--- src/rtl/adma_atx_cpl_if.sv ---
// rtl/adma_atx_cpl_if.sv - issued-transaction record and AXI B-channel bundle for adma_atx_cpl
// Ports (signals):
//   atx_chn_id / atx_awid / atx_vld / atx_rdy : issued write record handshake
//   m_bid / m_bresp / m_bvalid / m_bready     : AXI write-response channel
// Modports: master drives records and B beats, slave is the completion tracker.
interface adma_atx_cpl_if #(
    parameter int DMA_CHN_NUM = 4,
    parameter int MST_ID_W    = 5
) ();
    localparam int DMA_CHN_NUM_W = $clog2(DMA_CHN_NUM);

    logic [DMA_CHN_NUM_W-1:0] atx_chn_id;
    logic [MST_ID_W-1:0]      atx_awid;
    logic                     atx_vld;
    logic                     atx_rdy;
    logic [MST_ID_W-1:0]      m_bid;
    logic [1:0]               m_bresp;
    logic                     m_bvalid;
    logic                     m_bready;

    modport master (
        output atx_chn_id, atx_awid, atx_vld, m_bid, m_bresp, m_bvalid,
        input  atx_rdy, m_bready
    );

    modport slave (
        input  atx_chn_id, atx_awid, atx_vld, m_bid, m_bresp, m_bvalid,
        output atx_rdy, m_bready
    );
endinterface

--- src/rtl/adma_atx_cpl.sv ---
// rtl/adma_atx_cpl.sv - outstanding write-transaction table matching AXI B responses to DMA channels
// Ports:
//   clk, rst_n     : clock, asynchronous active-low reset
//   bus (slave)    : issued record push (atx_*) and AXI B channel (m_b*)
//   atx_done[]     : per-channel one-cycle completion pulse
//   atx_slverr     : one-cycle pulse, completed response carried an error status
//   atx_unexp_bid  : one-cycle pulse, B beat matched no outstanding entry
//   ostd_cnt       : number of outstanding entries
module adma_atx_cpl #(
    parameter int  DMA_CHN_NUM   = 4,
    parameter int  MST_ID_W      = 5,
    parameter int  ATX_NUM_OSTD  = DMA_CHN_NUM,
    localparam int DMA_CHN_NUM_W = $clog2(DMA_CHN_NUM),
    localparam int OSTD_CNT_W    = $clog2(ATX_NUM_OSTD + 1)
) (
    input  logic                  clk,
    input  logic                  rst_n,
    adma_atx_cpl_if.slave         bus,
    output logic                  atx_done [DMA_CHN_NUM],
    output logic                  atx_slverr,
    output logic                  atx_unexp_bid,
    output logic [OSTD_CNT_W-1:0] ostd_cnt
);

    // Table is kept compacted: index 0 is the oldest, entries [0, ostd_cnt) are valid.
    logic                     t_vld [ATX_NUM_OSTD];
    logic [MST_ID_W-1:0]      t_id  [ATX_NUM_OSTD];
    logic [DMA_CHN_NUM_W-1:0] t_chn [ATX_NUM_OSTD];

    // One extra invalid slot so the shift-down of the youngest entry needs no special case.
    logic                     x_vld [ATX_NUM_OSTD+1];
    logic [MST_ID_W-1:0]      x_id  [ATX_NUM_OSTD+1];
    logic [DMA_CHN_NUM_W-1:0] x_chn [ATX_NUM_OSTD+1];

    logic                     n_vld [ATX_NUM_OSTD];
    logic [MST_ID_W-1:0]      n_id  [ATX_NUM_OSTD];
    logic [DMA_CHN_NUM_W-1:0] n_chn [ATX_NUM_OSTD];

    logic                     push;
    logic                     b_acc;
    logic                     hit;
    logic [DMA_CHN_NUM_W-1:0] hit_chn;
    logic [OSTD_CNT_W-1:0]    push_idx;
    logic [OSTD_CNT_W-1:0]    cnt_nxt;
    logic [DMA_CHN_NUM-1:0]   done_q;
    logic [DMA_CHN_NUM-1:0]   done_nxt;
    logic                     slverr_nxt;
    logic                     unexp_nxt;

    // Both ready terms are held low during reset; otherwise B is always accepted and
    // record acceptance depends only on the registered count (no pop bypass).
    assign bus.m_bready = rst_n;
    assign bus.atx_rdy  = rst_n && (ostd_cnt < OSTD_CNT_W'(ATX_NUM_OSTD));
    assign push         = bus.atx_vld && bus.atx_rdy;
    assign b_acc        = bus.m_bvalid && bus.m_bready;

    always_comb begin
        for (int i = 0; i < ATX_NUM_OSTD; i++) begin
            x_vld[i] = t_vld[i];
            x_id[i]  = t_id[i];
            x_chn[i] = t_chn[i];
        end
        x_vld[ATX_NUM_OSTD] = 1'b0;
        x_id[ATX_NUM_OSTD]  = '0;
        x_chn[ATX_NUM_OSTD] = '0;

        hit     = 1'b0;
        hit_chn = '0;
        // The match search only sees the registered table, so a record pushed this
        // cycle cannot complete in the same cycle. Once hit is set, the matched slot
        // and every younger slot take the next-younger entry.
        for (int i = 0; i < ATX_NUM_OSTD; i++) begin
            if (b_acc && !hit && t_vld[i] && (t_id[i] == bus.m_bid)) begin
                hit     = 1'b1;
                hit_chn = t_chn[i];
            end
            if (hit) begin
                n_vld[i] = x_vld[i+1];
                n_id[i]  = x_id[i+1];
                n_chn[i] = x_chn[i+1];
            end else begin
                n_vld[i] = x_vld[i];
                n_id[i]  = x_id[i];
                n_chn[i] = x_chn[i];
            end
        end

        // New record lands just past the youngest surviving entry.
        push_idx = ostd_cnt - OSTD_CNT_W'(hit);
        for (int i = 0; i < ATX_NUM_OSTD; i++) begin
            if (push && (OSTD_CNT_W'(i) == push_idx)) begin
                n_vld[i] = 1'b1;
                n_id[i]  = bus.atx_awid;
                n_chn[i] = bus.atx_chn_id;
            end
        end

        cnt_nxt  = ostd_cnt - OSTD_CNT_W'(hit) + OSTD_CNT_W'(push);

        done_nxt = '0;
        if (hit) begin
            done_nxt[hit_chn] = 1'b1;
        end
        slverr_nxt = hit && (bus.m_bresp != 2'b00);
        unexp_nxt  = b_acc && !hit;
    end

    always_ff @(posedge clk or negedge rst_n) begin
        if (!rst_n) begin
            for (int i = 0; i < ATX_NUM_OSTD; i++) begin
                t_vld[i] <= 1'b0;
                t_id[i]  <= '0;
                t_chn[i] <= '0;
            end
            ostd_cnt      <= '0;
            done_q        <= '0;
            atx_slverr    <= 1'b0;
            atx_unexp_bid <= 1'b0;
        end else begin
            for (int i = 0; i < ATX_NUM_OSTD; i++) begin
                t_vld[i] <= n_vld[i];
                t_id[i]  <= n_id[i];
                t_chn[i] <= n_chn[i];
            end
            ostd_cnt      <= cnt_nxt;
            done_q        <= done_nxt;
            atx_slverr    <= slverr_nxt;
            atx_unexp_bid <= unexp_nxt;
        end
    end

    always_comb begin
        for (int c = 0; c < DMA_CHN_NUM; c++) begin
            atx_done[c] = done_q[c];
        end
    end

endmodule

--- src/flat_wrapper.sv ---
// flat-port wrapper written by rule: the top's interface ports become plain ports
module adma_atx_cpl_flat 
#(
    parameter int  DMA_CHN_NUM   = 4,
    parameter int  MST_ID_W      = 5,
    parameter int  ATX_NUM_OSTD  = DMA_CHN_NUM,
    localparam int DMA_CHN_NUM_W = $clog2(DMA_CHN_NUM),
    localparam int OSTD_CNT_W    = $clog2(ATX_NUM_OSTD + 1)
)
  (clk, rst_n, atx_done, atx_slverr, atx_unexp_bid, ostd_cnt, bus_atx_chn_id, bus_atx_awid, bus_atx_vld, bus_m_bid, bus_m_bresp, bus_m_bvalid, bus_atx_rdy, bus_m_bready);
  adma_atx_cpl_if #(.DMA_CHN_NUM(DMA_CHN_NUM), .MST_ID_W(MST_ID_W)) bus_i ();
  input  logic clk;
  input  logic rst_n;
  output logic atx_done[DMA_CHN_NUM];
  output logic atx_slverr;
  output logic atx_unexp_bid;
  output logic [OSTD_CNT_W-1:0] ostd_cnt;
  input wire logic [$bits(bus_i.atx_chn_id)-1:0] bus_atx_chn_id;
  input wire logic [$bits(bus_i.atx_awid)-1:0] bus_atx_awid;
  input wire logic [$bits(bus_i.atx_vld)-1:0] bus_atx_vld;
  input wire logic [$bits(bus_i.m_bid)-1:0] bus_m_bid;
  input wire logic [$bits(bus_i.m_bresp)-1:0] bus_m_bresp;
  input wire logic [$bits(bus_i.m_bvalid)-1:0] bus_m_bvalid;
  output wire logic [$bits(bus_i.atx_rdy)-1:0] bus_atx_rdy;
  output wire logic [$bits(bus_i.m_bready)-1:0] bus_m_bready;
  assign bus_i.atx_chn_id = bus_atx_chn_id;
  assign bus_i.atx_awid = bus_atx_awid;
  assign bus_i.atx_vld = bus_atx_vld;
  assign bus_i.m_bid = bus_m_bid;
  assign bus_i.m_bresp = bus_m_bresp;
  assign bus_i.m_bvalid = bus_m_bvalid;
  assign bus_atx_rdy = bus_i.atx_rdy;
  assign bus_m_bready = bus_i.m_bready;
  adma_atx_cpl #(.DMA_CHN_NUM(DMA_CHN_NUM), .MST_ID_W(MST_ID_W), .ATX_NUM_OSTD(ATX_NUM_OSTD)) u_core (.clk(clk), .rst_n(rst_n), .bus(bus_i), .atx_done(atx_done), .atx_slverr(atx_slverr), .atx_unexp_bid(atx_unexp_bid), .ostd_cnt(ostd_cnt));
endmodule
--- config.mk ---
export PLATFORM = asap7
export DESIGN_NAME = adma_atx_cpl_flat
export DESIGN_NICKNAME = d
export VERILOG_FILES = /design/src/rtl/adma_atx_cpl_if.sv /design/src/rtl/adma_atx_cpl.sv /design/src/flat_wrapper.sv
export SDC_FILE = /design/constraint.sdc
export NUM_CORES = 1
export LEC_CHECK = 0
export BUFFER_PORTS_ARGS = -buffer_cell BUFx4_ASAP7_75t_R
export CORE_MARGIN = 1
export CORE_UTILIZATION = 25
export CORNER = TC
export CTS_CLUSTER_DIAMETER = 10
export DETAILED_ROUTE_END_ITERATION = 7
export PLACE_DENSITY = 0.51
export SYNTH_ARGS = -nofsm -noshare
export SYNTH_HDL_FRONTEND = slang
export SYNTH_SLANG_ARGS = --single-unit
--- constraint.sdc ---
# times in ps, capacitances in fF
create_clock -name clk -period 390 [get_ports clk]
set_input_delay 78 -clock clk [delete_from_list [all_inputs] [get_ports clk]]
set_output_delay 78 -clock clk [all_outputs]
set_load 3 [all_outputs]
# After elaboration in Yosys (flattened, before gate mapping)
# Index checks and enable logic that the tools add are counted.
# word_totals
mem_bits_rw	0
n_memories	0
latch_bits	0
wordCells	94
rom_bits	0
regBits	41
out_inout_bits	11
inputBits	18
# op_classes
magnitude_cmp	3
reduce_logical	31
n_shift	0
bitwise_logic	0
n_addsub	2
mux	35
n_mul	0
n_div	0
n_eq_ne	7
# op_table
cell	count
5-bit 2-to-1 mux	8
2-bit 2-to-1 mux	12
1-bit logical AND	21
5-bit == test	4
1-bit 2-to-1 mux	13
2-bit nonzero test	5
2-bit by 3-bit == test with 1-bit output (first input constant)	2
1-bit logical NOT	4
4-bit 2-to-1 mux	1
3-bit by 1-bit adder with 3-bit output	1
1-bit by 3-bit == test with 1-bit output (first input constant)	1
3-bit logical NOT	1
2-bit by 3-bit less-than comparator with 1-bit output (second input constant)	1
3-bit less-than comparator (second input constant)	1
3-bit by 1-bit subtractor with 3-bit output	1
1-bit demux with 2-bit select	1
2-bit by 1-bit greater-or-equal comparator with 1-bit output (second input constant)	1

# Longest topological paths before layout
# Gate-level depths: netlist of the first run.
# depth
depth_word	24
depth_mapped	9
mapped_depth_nobuf	6

# Least setup slack after synthesis of the first run
# Ideal clock, no wire load.
# synth_path
kind	input port to flip-flop
startpoint	in rst_n
endpoint	reg u_core.t_vld[2] (netlist bit)
path_slack_ps	76.3
setup_time_ps	28.6
path_buffers	2
arrival_ps	285.1
required_time_ps	361.4
stages	8
path_cell_list	AND2x2 AND3x2 BUFx6f AOI22x1 BUFx6f AND4x2 AOI21x1 NAND2x1
# synth_via
elab_chain_len	23
elab_cells_between_ends	26
cone_classes	add/sub (1); eq/ne (1); mux (5); reduce/logical (19)
# synth_lines
element	line_no	source
from (decl)	flat_wrapper.sv:13	input logic rst_n;
1-bit logical AND	adma_atx_cpl.sv:55	assign b_acc = bus.m_bvalid && bus.m_bready;
1-bit logical AND (2 in series)	adma_atx_cpl.sv:73	if (b_acc && !hit && t_vld[i] && (t_id[i] == bus.m_bid)) begin
1-bit 2-to-1 mux	adma_atx_cpl.sv:73	
1-bit logical NOT	adma_atx_cpl.sv:73	
1-bit logical AND (3 in series)	adma_atx_cpl.sv:73	
1-bit 2-to-1 mux	adma_atx_cpl.sv:73	
1-bit logical NOT	adma_atx_cpl.sv:73	
1-bit logical AND (3 in series)	adma_atx_cpl.sv:73	
1-bit 2-to-1 mux	adma_atx_cpl.sv:73	
1-bit logical NOT	adma_atx_cpl.sv:73	
1-bit logical AND (3 in series)	adma_atx_cpl.sv:73	
1-bit 2-to-1 mux	adma_atx_cpl.sv:73	
3-bit by 1-bit subtractor with 3-bit output	adma_atx_cpl.sv:89	push_idx = ostd_cnt - OSTD_CNT_W'(hit);
1-bit by 3-bit == test with 1-bit output	adma_atx_cpl.sv:91	if (push && (OSTD_CNT_W'(i) == push_idx)) begin
1-bit logical AND	adma_atx_cpl.sv:91	
1-bit 2-to-1 mux or 2-bit nonzero test (tied branches)	--	
to (signal, indexed assignment)	adma_atx_cpl.sv:121	t_vld[i] <= n_vld[i];
to (decl)	adma_atx_cpl.sv:26	logic t_vld [ATX_NUM_OSTD];
# Parallel ways exist; a longest one is shown, timed or not.
# A chain may end at the register's enable or synchronous reset.

# Worst setup path after layout of the first run
# layout_path
startpoint	reg u_core.t_id[2] (netlist bit)
endpoint	reg u_core.t_chn[2] (netlist bit)
# layout_via
elab_chain_len	7
elab_cells_between_ends	8
cone_classes	add/sub (1); eq/ne (2); mux (2); reduce/logical (3)
# layout_lines
element	line_no	source
from (decl)	adma_atx_cpl.sv:27	logic [MST_ID_W-1:0] t_id [ATX_NUM_OSTD];
from (signal, indexed assignment)	adma_atx_cpl.sv:122	t_id[i] <= n_id[i];
5-bit == test *	adma_atx_cpl.sv:73	
1-bit logical AND *	adma_atx_cpl.sv:73	
1-bit 2-to-1 mux *	adma_atx_cpl.sv:73	
3-bit by 1-bit subtractor with 3-bit output *	adma_atx_cpl.sv:89	
2-bit by 3-bit == test with 1-bit output *	adma_atx_cpl.sv:91	
1-bit logical AND *	adma_atx_cpl.sv:91	
2-bit 2-to-1 mux or 2-bit nonzero test (tied branches)	--	
to (signal, indexed assignment)	adma_atx_cpl.sv:123	t_chn[i] <= n_chn[i];
to (decl)	adma_atx_cpl.sv:28	logic [DMA_CHN_NUM_W-1:0] t_chn [ATX_NUM_OSTD];
# Mark *: on every way between the ends. The rest lies on a longest branch, timed or not.

==> results of run 1 <==
[Yosys cell counts, types with 2 or more instances]
master / number / area, um2
AO221x1_ASAP7_75t_R: 8 / 1.166
NOR2x2_ASAP7_75t_R: 2 / 0.2916
OA31x2_ASAP7_75t_R: 2 / 0.4374
AND4x2_ASAP7_75t_R: 2 / 0.2333
OA21x2_ASAP7_75t_R: 26 / 2.654
AND3x1_ASAP7_75t_R: 29 / 2.537
AND4x1_ASAP7_75t_R: 5 / 0.5103
BUFx6f_ASAP7_75t_R: 3 / 0.4374
DFFASRHQNx1_ASAP7_75t_R: 41 / 15.54
INVx1_ASAP7_75t_R: 23 / 1.006
AO21x1_ASAP7_75t_R: 26 / 2.274
OR4x1_ASAP7_75t_R: 3 / 0.3062
AOI21x1_ASAP7_75t_R: 13 / 1.516
AO22x1_ASAP7_75t_R: 2 / 0.2624
BUFx3_ASAP7_75t_R: 6 / 0.5249
AND2x2_ASAP7_75t_R: 14 / 1.225
XNOR2x2_ASAP7_75t_R: 7 / 1.123
XOR2x2_ASAP7_75t_R: 10 / 1.604
NAND2x1_ASAP7_75t_R: 28 / 2.449
AND3x2_ASAP7_75t_R: 2 / 0.2041
BUFx2_ASAP7_75t_R: 3 / 0.2187
AO32x1_ASAP7_75t_R: 2 / 0.2333
XOR2x1_ASAP7_75t_R: 5 / 0.8748
OR3x1_ASAP7_75t_R: 5 / 0.4374
[layer usage]
layer  global-route usage [%]  up-vias  part of all wire, %
M7                          0        -                    0
M6                          0        0                    0
M5                      1.286        0                  2.6
M4                      1.832       21                  8.4
M3                      10.30      152                   46
M2                      13.48     1656                   43
M1                          -     1066                    -
[through the flow]
stage	hold WS (ps)	util (%)	setup WS, ps	instance area, um2
global route	39.61	30.65	36.35	47.69
floorplan	55.13	-	76.26	41.41
detailed placement	57.87	30.01	19.58	46.70
finish	39.04	30.65	46.22	47.69
CTS	40.06	30.65	47.70	47.69
global placement	57.85	30.01	21.26	46.70
[final cells by class]
cell class | instances | area share [%]
multi-input cells | 201 | 45.89
flip-flops and latches | 41 | 32.59
repair buffers | 38 | 7.949
well taps | 92 | 5.625
tie cells | 41 | 3.760
inverters | 23 | 2.109
clock buffers | 8 | 2.079
[sequential cells by signal, indices dropped and copies added, names as in the netlist]
name                  count
u_core.t_id              20
u_core.t_vld              4
u_core.t_chn              8
u_core.atx_unexp_bid      1
u_core.atx_slverr         1
u_core.ostd_cnt           3
u_core.done_q             4
[worst max-delay path by stage]
| stage | startpoint | endpoint |
|---|---|---|
| finish | u_core.t_id[2] | u_core.t_chn[2] |
| global route | u_core.t_id[14] | u_core.t_vld[2] |
| CTS | u_core.t_id[0] | u_core.t_chn[2] |
| detailed placement | bus_m_bid[4] | u_core.t_vld[2] |
| global placement | bus_m_bid[0] | u_core.t_chn[2] |
| floorplan | rst_n | u_core.t_vld[2] |
[cell families (layout without fill, tap and decap cells)]
group	after synthesis	after routing	synth area share, %
AOI/OAI and AO/OA	84	84	23.68
buffers and inverters	35	69	5.515
xor gates and xnor gates	23	23	9.522
DFF	41	41	39.19
other	1	41	0.1103
and+or+nand+nor	94	94	21.99
[report_power, final]
group	switching, mW	internal (mW)	total [mW]
logic	0.126	0.166	0.293
clock network	0.0412	0.0471	0.0884
registers	0.0593	0.191	0.250
[worst max-delay path: cells and delay by family (launching register included)]
family          cells  cell delay (ps)
compound gates      1               24
flops               1               75
simple gates        4              181
xor+xnor            1               42
==> results_dict.tcl, run 1 <==
set metrics [dict create \
    min_period_over_period_pct 88.15 \
    cts.sinks 41 \
    warnings_synthesis 1 \
    skew_ps 4.464 \
    timing.setup.critical_path_class "flop to flop" \
    coreArea_um2 155.6 \
    die_w_um 14.59 \
    timing.critical_path.arrival_ps 384 \
    final_nets 369 \
    tritoncts "done" \
    routed_wire_length_per_instance_um 2.133 \
    reg2reg_depth 6 \
    ant_nets 0 \
    timing.max_cap.violations 0 \
    critical_path.max_fanout 8 \
    worstHoldPathType "primary input to asynchronous set/reset pin" \
    cts_root_buf "BUFx4_ASAP7_75t_R" \
    drt-vias-per-instance 6.520 \
    m4WireLength_um 80 \
    post_synth_instance_area_um2 39.66 \
    timing_worst_slew_pin_value_ps 84.93 \
    final_layout_size_suffix_gt1_share_pct 32.39 \
    maximum_number_of_pins_on_one_net_before_global_route_repair 35 \
    worst-r2r-setup-slack_ps 46 \
    wl_um 947 \
    outcome "finished, final reports clean" \
    drt_iter0_drc 75 \
    endpoint_kind "flop" \
    worstPathRequired_ps 430 \
    ctsLongestPathBuffers 2 \
    startpoint_of_the_worst_slack_reg_to_reg_timing_path "u_core.t_id[2]" \
    number_of_antenna_repair_diodes 0 \
    max-vdd-ir-drop_mv 2.158 \
    slowest_stage "DFFASRHQNx1_ASAP7_75t_R" \
    flow.area_growth_from_synthesis_pct 20.26 \
    detail_route.drc_violations 0 \
    synth-async-reset-ratio_pct 100.0 \
    synth_ff_type "DFFASRHQNx1_ASAP7_75t_R" \
    initial_core_util_pct 25.49 \
    most-common-layout-cells "41 x DFFASRHQNx1_ASAP7_75t_R, 41 x TIEHIx1_ASAP7_75t_R, 33 x BUFx4_ASAP7_75t_R" \
    crit_start_category "flop" \
    cp_slowest_stage_delay_ps 75 \
    tns_setup_ps 0 \
    globalRouteOverflowTotal 0 \
    ys_ff_latch 41 \
    cts-buffers-inserted 5 \
    dp.final_hpwl_um 744.2 \
    clk_pin_slew_ps 26 \
    timing.slew.headroom_pct 73.46 \
    leakage_nw 35.39 \
    r2r_end "u_core.t_chn[2]" \
    layout.area.seq_um2 15.54 \
    routedLengthm2_um 407 \
    share_of_the_yosys_chip_area_belonging_to_registers_pct 39.19 \
    dr_wl_m3_um 434 \
    dr_total_vias 2895 \
    dieHeight_um 14.59 \
    worstPathCellList "XNOR2x2 > OR4x1 > OR3x1 > AND4x1 > NOR2x2 > AO21x1" \
    io_pins 29 \
    grt_usage_pct 5.511 \
    fmax_mhz 2909 \
    fillCellCount 735 \
    report.final.slew_viol_count 0 \
    final_hold_viol_count 0 \
    min_period_ps 343.8 \
    ctsResizeCount 0 \
    numPortBuffers 28 \
    finalSetupViolCount 0 \
    grt_pass1_wl_um 1442 \
    synth_unique_cells 35 \
    post-cts-setup-buffers 0 \
    synthesis.area_per_instance_um2 0.1427 \
    layout.cells.non_filler 444 \
    final_weighted_congestion_in_routability_driven_placement 0.5773 \
    rsz0062_at_grt "false" \
    multi_input_area_um2 21.88 \
    powerDensity_mw_per_mm2 13240 \
    ctsHtreeMaxLevel 2 \
    post_synth_inst_count 278 \
    p_total_mw 0.6314 \
    first_global_vias 2623 \
    row_count 46 \
    floorplan.die_area_um2 213.0 \
    place_inst 436 \
    hold_buffers 0 \
    worstSkewPairLatency_ps 58 \
    drt-pass1-iter-count 3 \
]
(Power assumes the default switching activity.)
==> run 2, diff against run 1 <==
--- a/config.mk
+++ b/config.mk
@@ -5,13 +5,13 @@
 export SDC_FILE = /design/constraint.sdc
 export NUM_CORES = 1
 export LEC_CHECK = 0
-export BUFFER_PORTS_ARGS = -buffer_cell BUFx4_ASAP7_75t_R
+export BUFFER_PORTS_ARGS = -buffer_cell BUFx2_ASAP7_75t_R
 export CORE_MARGIN = 1
 export CORE_UTILIZATION = 25
 export CORNER = TC
 export CTS_CLUSTER_DIAMETER = 10
 export DETAILED_ROUTE_END_ITERATION = 7
-export PLACE_DENSITY = 0.51
+export MAX_ROUTING_LAYER = M5
 export SYNTH_ARGS = -nofsm -noshare
 export SYNTH_HDL_FRONTEND = slang
 export SYNTH_SLANG_ARGS = --single-unit
==> results_dict.tcl, run 2 (synthesized netlist as in run 1, its figures left out) <==
set metrics [dict create \
    outcome "finished, final reports clean" \
    report.final.slew_viol_count 0 \
    top_regs "u_core.t_id x20, u_core.t_chn x8" \
    final_layout_size_suffix_gt1_share_pct 32.39 \
    io_pins 29 \
    numPortBuffers 28 \
    tns_setup_ps 0 \
    final_hold_viol_count 0 \
    final_nets 369 \
    timing_worst_slew_pin_value_ps 101.1 \
    endpoint_kind "flop" \
    floorplan.die_area_um2 213.0 \
    ctsLongestPathBuffers 2 \
    min_period_over_period_pct 87.90 \
    most-common-layout-cells "41 x DFFASRHQNx1_ASAP7_75t_R, 41 x TIEHIx1_ASAP7_75t_R, 29 x AND3x1_ASAP7_75t_R, 29 x BUFx2_ASAP7_75t_R, 28 x NAND2x1_ASAP7_75t_R" \
    final_core_utilization_pct 30.09 \
    flow.area_growth_from_synthesis_pct 18.05 \
    timing.setup.critical_path_class "flop to flop" \
    ant_nets 0 \
    coreArea_um2 155.6 \
    final_weighted_congestion_in_routability_driven_placement 0.6093 \
    maximum_number_of_pins_on_one_net_before_global_route_repair 33 \
    worstPathRequired_ps 430 \
    fmax_mhz 2917 \
    cts_root_buf "BUFx4_ASAP7_75t_R" \
    first_global_vias 2600 \
    cts.sinks 41 \
    drt-pass1-iter-count 4 \
    ctsResizeCount 0 \
    globalRouteOverflowTotal 0 \
    routed_wire_length_per_instance_um 2.079 \
    drt-vias-per-instance 6.376 \
    dp.final_hpwl_um 734.3 \
    wl_um 923 \
    hold-worst-slack_ps 41.63 \
    clk_pin_slew_ps 25 \
    drt_iter0_drc 9 \
    number_of_antenna_repair_diodes 0 \
    dieHeight_um 14.59 \
    rsz0062_at_grt "false" \
    leakage_nw 33.59 \
    layout.cells.non_filler 444 \
    worstHoldPathType "primary input to asynchronous set/reset pin" \
    grt_usage_pct 6.999 \
    p_total_mw 0.6260 \
    worstSkewPairLatency_ps 58 \
    die_w_um 14.59 \
    max-vdd-ir-drop_mv 3.059 \
    tritoncts "done" \
    largest_register_ffs 20 \
    crit_start_category "flop" \
    dr_total_vias 2831 \
    detail_route.drc_violations 0 \
    hold_buffers 0 \
    cts-buffers-inserted 5 \
    worst-r2r-setup-slack_ps 47 \
    initial_core_util_pct 25.49 \
    timing.max_cap.violations 0 \
    ctsHtreeMaxLevel 2 \
    min_period_ps 342.8 \
    row_count 46 \
    timing.slew.headroom_pct 68.40 \
    grt_pass1_wl_um 1405 \
    finalSetupViolCount 0 \
    powerDensity_mw_per_mm2 13370 \
    largest_register "u_core.t_id" \
    timing.critical_path.arrival_ps 383 \
    post-cts-setup-buffers 0 \
    skew_ps 4.393 \
    critical_path.max_fanout 8 \
    place_inst 436 \
]
## run 2: changes by cell type in the layout (fill, tap and decap cells not counted)
cell | before | now
BUFx2_ASAP7_75t_R | 1 | 29
BUFx4_ASAP7_75t_R | 33 | 5
BUFx6f_ASAP7_75t_R | 1 | 0
BUFx3_ASAP7_75t_R | 9 | 10
## run 2: area by class of cell
type                            instances  area (um2)
Clock buffer                            8      0.9914
Fill cell                             735       108.8
Inverter                               23       1.006
Multi-Input combinational cell        201       21.88
Sequential cell                        41       15.54
Tap cell                               92       2.683
Tie cell                               41       1.793
Timing Repair Buffer                   38       2.916
## run 2: stage by stage
step / area [um2] / setup slack (ps)
floorplan: 41.41 / 76.26
global placement: 45.82 / 23.95
detailed placement: 45.82 / 23.76
CTS: 46.82 / 49.99
global route: 46.82 / 38.90
finish: 46.82 / 47.20
## run 2: worst max-delay path: stages, from the launching register on
cell and delay, ps:
DFFASRHQNx1_ASAP7_75t_R 75, XNOR2x2_ASAP7_75t_R 43, OR4x1_ASAP7_75t_R 48, OR3x1_ASAP7_75t_R 47, AND4x1_ASAP7_75t_R 49, NOR2x2_ASAP7_75t_R 33
AO21x1_ASAP7_75t_R 24
## run 2: final timing paths
| kind | startpoint | end | cells past startpoint |
|---|---|---|---|
| hold reg to reg | u_core.t_vld[3] | u_core.t_vld[3] | 1 |
| setup reg to reg | u_core.t_id[0] | u_core.t_id[19] | 6 |
| setup / recovery | u_core.t_id[0] | u_core.t_id[19] | 6 |
| hold / removal | rst_n | u_core.t_vld[3] | 2 |
| max in group asynchronous | rst_n | u_core.t_id[3] | 2 |
| min in group clk | bus_m_bresp[1] | u_core.atx_slverr | 2 |
## run 2: power breakdown
| part | switching [mW] | total (mW) | internal [mW] |
|---|---|---|---|
| logic | 0.126 | 0.287 | 0.160 |
| registers | 0.0596 | 0.251 | 0.191 |
| clock network | 0.0414 | 0.0885 | 0.0471 |
## run 2: per-layer routing
layer  part of all wire [%]  global-route usage, %  routed length [um]
M2                       40                  12.62                 371
M7                        0                      -                   0
M4                      9.5                  1.851                  88
M3                       48                  10.39                 440
M5                      2.5                  1.364                  23
M6                        0                      -                   0
==> run 3, diff against run 2 <==
--- a/config.mk
+++ b/config.mk
@@ -9,6 +9,7 @@
 export CORE_MARGIN = 1
 export CORE_UTILIZATION = 25
 export CORNER = TC
+export CTS_BUF_LIST = BUFx8_ASAP7_75t_R
 export CTS_CLUSTER_DIAMETER = 10
 export DETAILED_ROUTE_END_ITERATION = 7
 export MAX_ROUTING_LAYER = M5
==> results_dict.tcl, run 3 (synthesized netlist as in run 1, its figures left out) <==
set metrics [dict create \
    worst-r2r-setup-slack_ps 48 \
    routed_wire_length_per_instance_um 2.077 \
    wl_um 922 \
    reg2reg_depth 6 \
    crit_start_category "flop" \
    fmax_mhz 2925 \
    tns_setup_ps 0 \
    maximum_number_of_pins_on_one_net_before_global_route_repair 33 \
    min_period_over_period_pct 87.65 \
    rsz0062_at_grt "false" \
    timing.critical_path.arrival_ps 373 \
    ctsLongestPathBuffers 2 \
    dr_total_vias 2820 \
    most-common-layout-cells "41 x DFFASRHQNx1_ASAP7_75t_R, 41 x TIEHIx1_ASAP7_75t_R, 29 x AND3x1_ASAP7_75t_R" \
    path_delay_family "simple AND/OR/NAND/NOR gates" \
    drt-vias-per-instance 6.351 \
    initial_core_util_pct 25.49 \
    coreArea_um2 155.6 \
    final_hold_viol_count 0 \
    row_count 46 \
    numPortBuffers 28 \
    die_w_um 14.59 \
    dr_wl_m3_um 440 \
    worstPathCellList "XNOR2x2 > OR4x1 > OR3x1 > AND4x1 > NOR2x2 > AO21x1" \
    grt_pass1_wl_um 1406 \
    cp_slowest_stage_delay_ps 73 \
    final_layout_size_suffix_gt1_share_pct 32.10 \
    dp.final_hpwl_um 734.3 \
    buffers_plus_inverters_on_the_worst_setup_path 0 \
    first_global_vias 2596 \
    final_core_utilization_pct 30.12 \
    top_regs "u_core.t_id x20, u_core.t_chn x8" \
    powerDensity_mw_per_mm2 13380 \
    m4WireLength_um 86 \
    io_pins 29 \
    cts_root_buf "BUFx8_ASAP7_75t_R" \
    cts-buffers-inserted 5 \
    post-cts-setup-buffers 0 \
    cts.sinks 41 \
    finalSetupViolCount 0 \
    critical_path.max_fanout 8 \
    routedLengthm2_um 373 \
    min_period_ps 341.8 \
    final_nets 369 \
    slowest_stage "DFFASRHQNx1_ASAP7_75t_R" \
    leakage_nw 33.63 \
    globalRouteOverflowTotal 0 \
    floorplan.die_area_um2 213.0 \
    drt_iter0_drc 15 \
    layout.cells.non_filler 444 \
    timing.slew.headroom_pct 68.21 \
    worstPathRequired_ps 421 \
    grt_usage_pct 6.986 \
    worstHoldPathType "primary input to asynchronous set/reset pin" \
    dieHeight_um 14.59 \
    r2r_end "u_core.t_id[5]" \
    skew_ps 3.938 \
    startpoint_of_the_worst_slack_reg_to_reg_timing_path "u_core.t_id[0]" \
    outcome "finished, final reports clean" \
    ctsHtreeMaxLevel 2 \
    endpoint_kind "flop" \
    place_inst 436 \
    flow.area_growth_from_synthesis_pct 18.16 \
    tritoncts "done" \
    timing_worst_slew_pin_value_ps 101.7 \
    timing.setup.critical_path_class "flop to flop" \
    clk_pin_slew_ps 19 \
    largest_register_ffs 20 \
    timing.max_cap.violations 0 \
    drt-pass1-iter-count 4 \
    report.final.slew_viol_count 0 \
    max-vdd-ir-drop_mv 2.819 \
    largest_register "u_core.t_id" \
    highest-signal-layer "M5" \
    ant_nets 0 \
    p_total_mw 0.6269 \
    number_of_antenna_repair_diodes 0 \
    detail_route.drc_violations 0 \
    final_weighted_congestion_in_routability_driven_placement 0.6093 \
    hold_buffers 0 \
    ctsResizeCount 0 \
    worstSkewPairLatency_ps 50 \
]
-- run 3: cell count changes in the layout (fill, tap and decap cells not counted) --
cell	delta
INVx2_ASAP7_75t_R	+2
BUFx8_ASAP7_75t_R	+5
INVx1_ASAP7_75t_R	+1
BUFx2_ASAP7_75t_R	-1
BUFx10_ASAP7_75t_R	-2
BUFx4_ASAP7_75t_R	-5
-- run 3: per-stage QoR --
| stage | cell area [um2] | hold WS (ps) | setup slack [ps] |
|---|---|---|---|
| 3_5_place_dp | 45.82 | 58.24 | 23.76 |
| 6_report | 46.86 | 52.67 | 48.16 |
| 4_1_cts | 46.86 | 53.67 | 51.43 |
| 3_3_place_gp | 45.82 | 57.95 | 23.95 |
| 5_1_grt | 46.86 | 52.89 | 41.25 |
| 2_1_floorplan | 41.41 | 55.13 | 76.26 |
-- run 3: power breakdown --
part	internal [mW]	switching, mW	leakage [nW]
sequential	0.192	0.0594	7.16
clock	0.0455	0.0432	1.32
combinational	0.160	0.126	25.2
total	0.398	0.229	33.6
-- run 3: routing by layer --
| metal | track usage [%] | up-vias |
|---|---|---|
| M2 | 12.64 | 1583 |
| M3 | 10.37 | 149 |
| M6 | - | 0 |
| M7 | - | - |
| M5 | 1.247 | 0 |
| M1 | - | 1065 |
| M4 | 1.907 | 23 |
-- run 3: how the worst max path moves through the flow --
stage / startpoint / to / slack [ps] / depth (start not counted)
6_report: u_core.t_id[0] / u_core.t_id[5] / 48 / 6
5_1_grt: u_core.t_id[0] / u_core.t_id[19] / 41 / 6
4_1_cts: u_core.t_id[0] / u_core.t_id[5] / 51 / 6
3_5_place_dp: bus_m_bid[0] / u_core.t_id[19] / 24 / 7
3_3_place_gp: bus_m_bid[0] / u_core.t_chn[3] / 24 / 7
2_1_floorplan: rst_n / u_core.t_vld[2] / 76 / 8
-- run 3: worst reg2reg max path: cells and delay by family, from the launching register on --
kind,cells,stage delay [ps]
compound gates,1,25
xor+xnor,1,44
flops,1,73
simple gates,4,182
-- run 3: cell type report --
cell class / instances / area (um2)
clock buffers: 5 / 0.8748
clock inverters: 3 / 0.1604
fillers: 735 / 108.7
inverters: 23 / 1.006
multi-input cells: 201 / 21.88
flip-flops and latches: 41 / 15.54
well taps: 92 / 2.683
tie cells: 41 / 1.793
repair buffers: 38 / 2.916
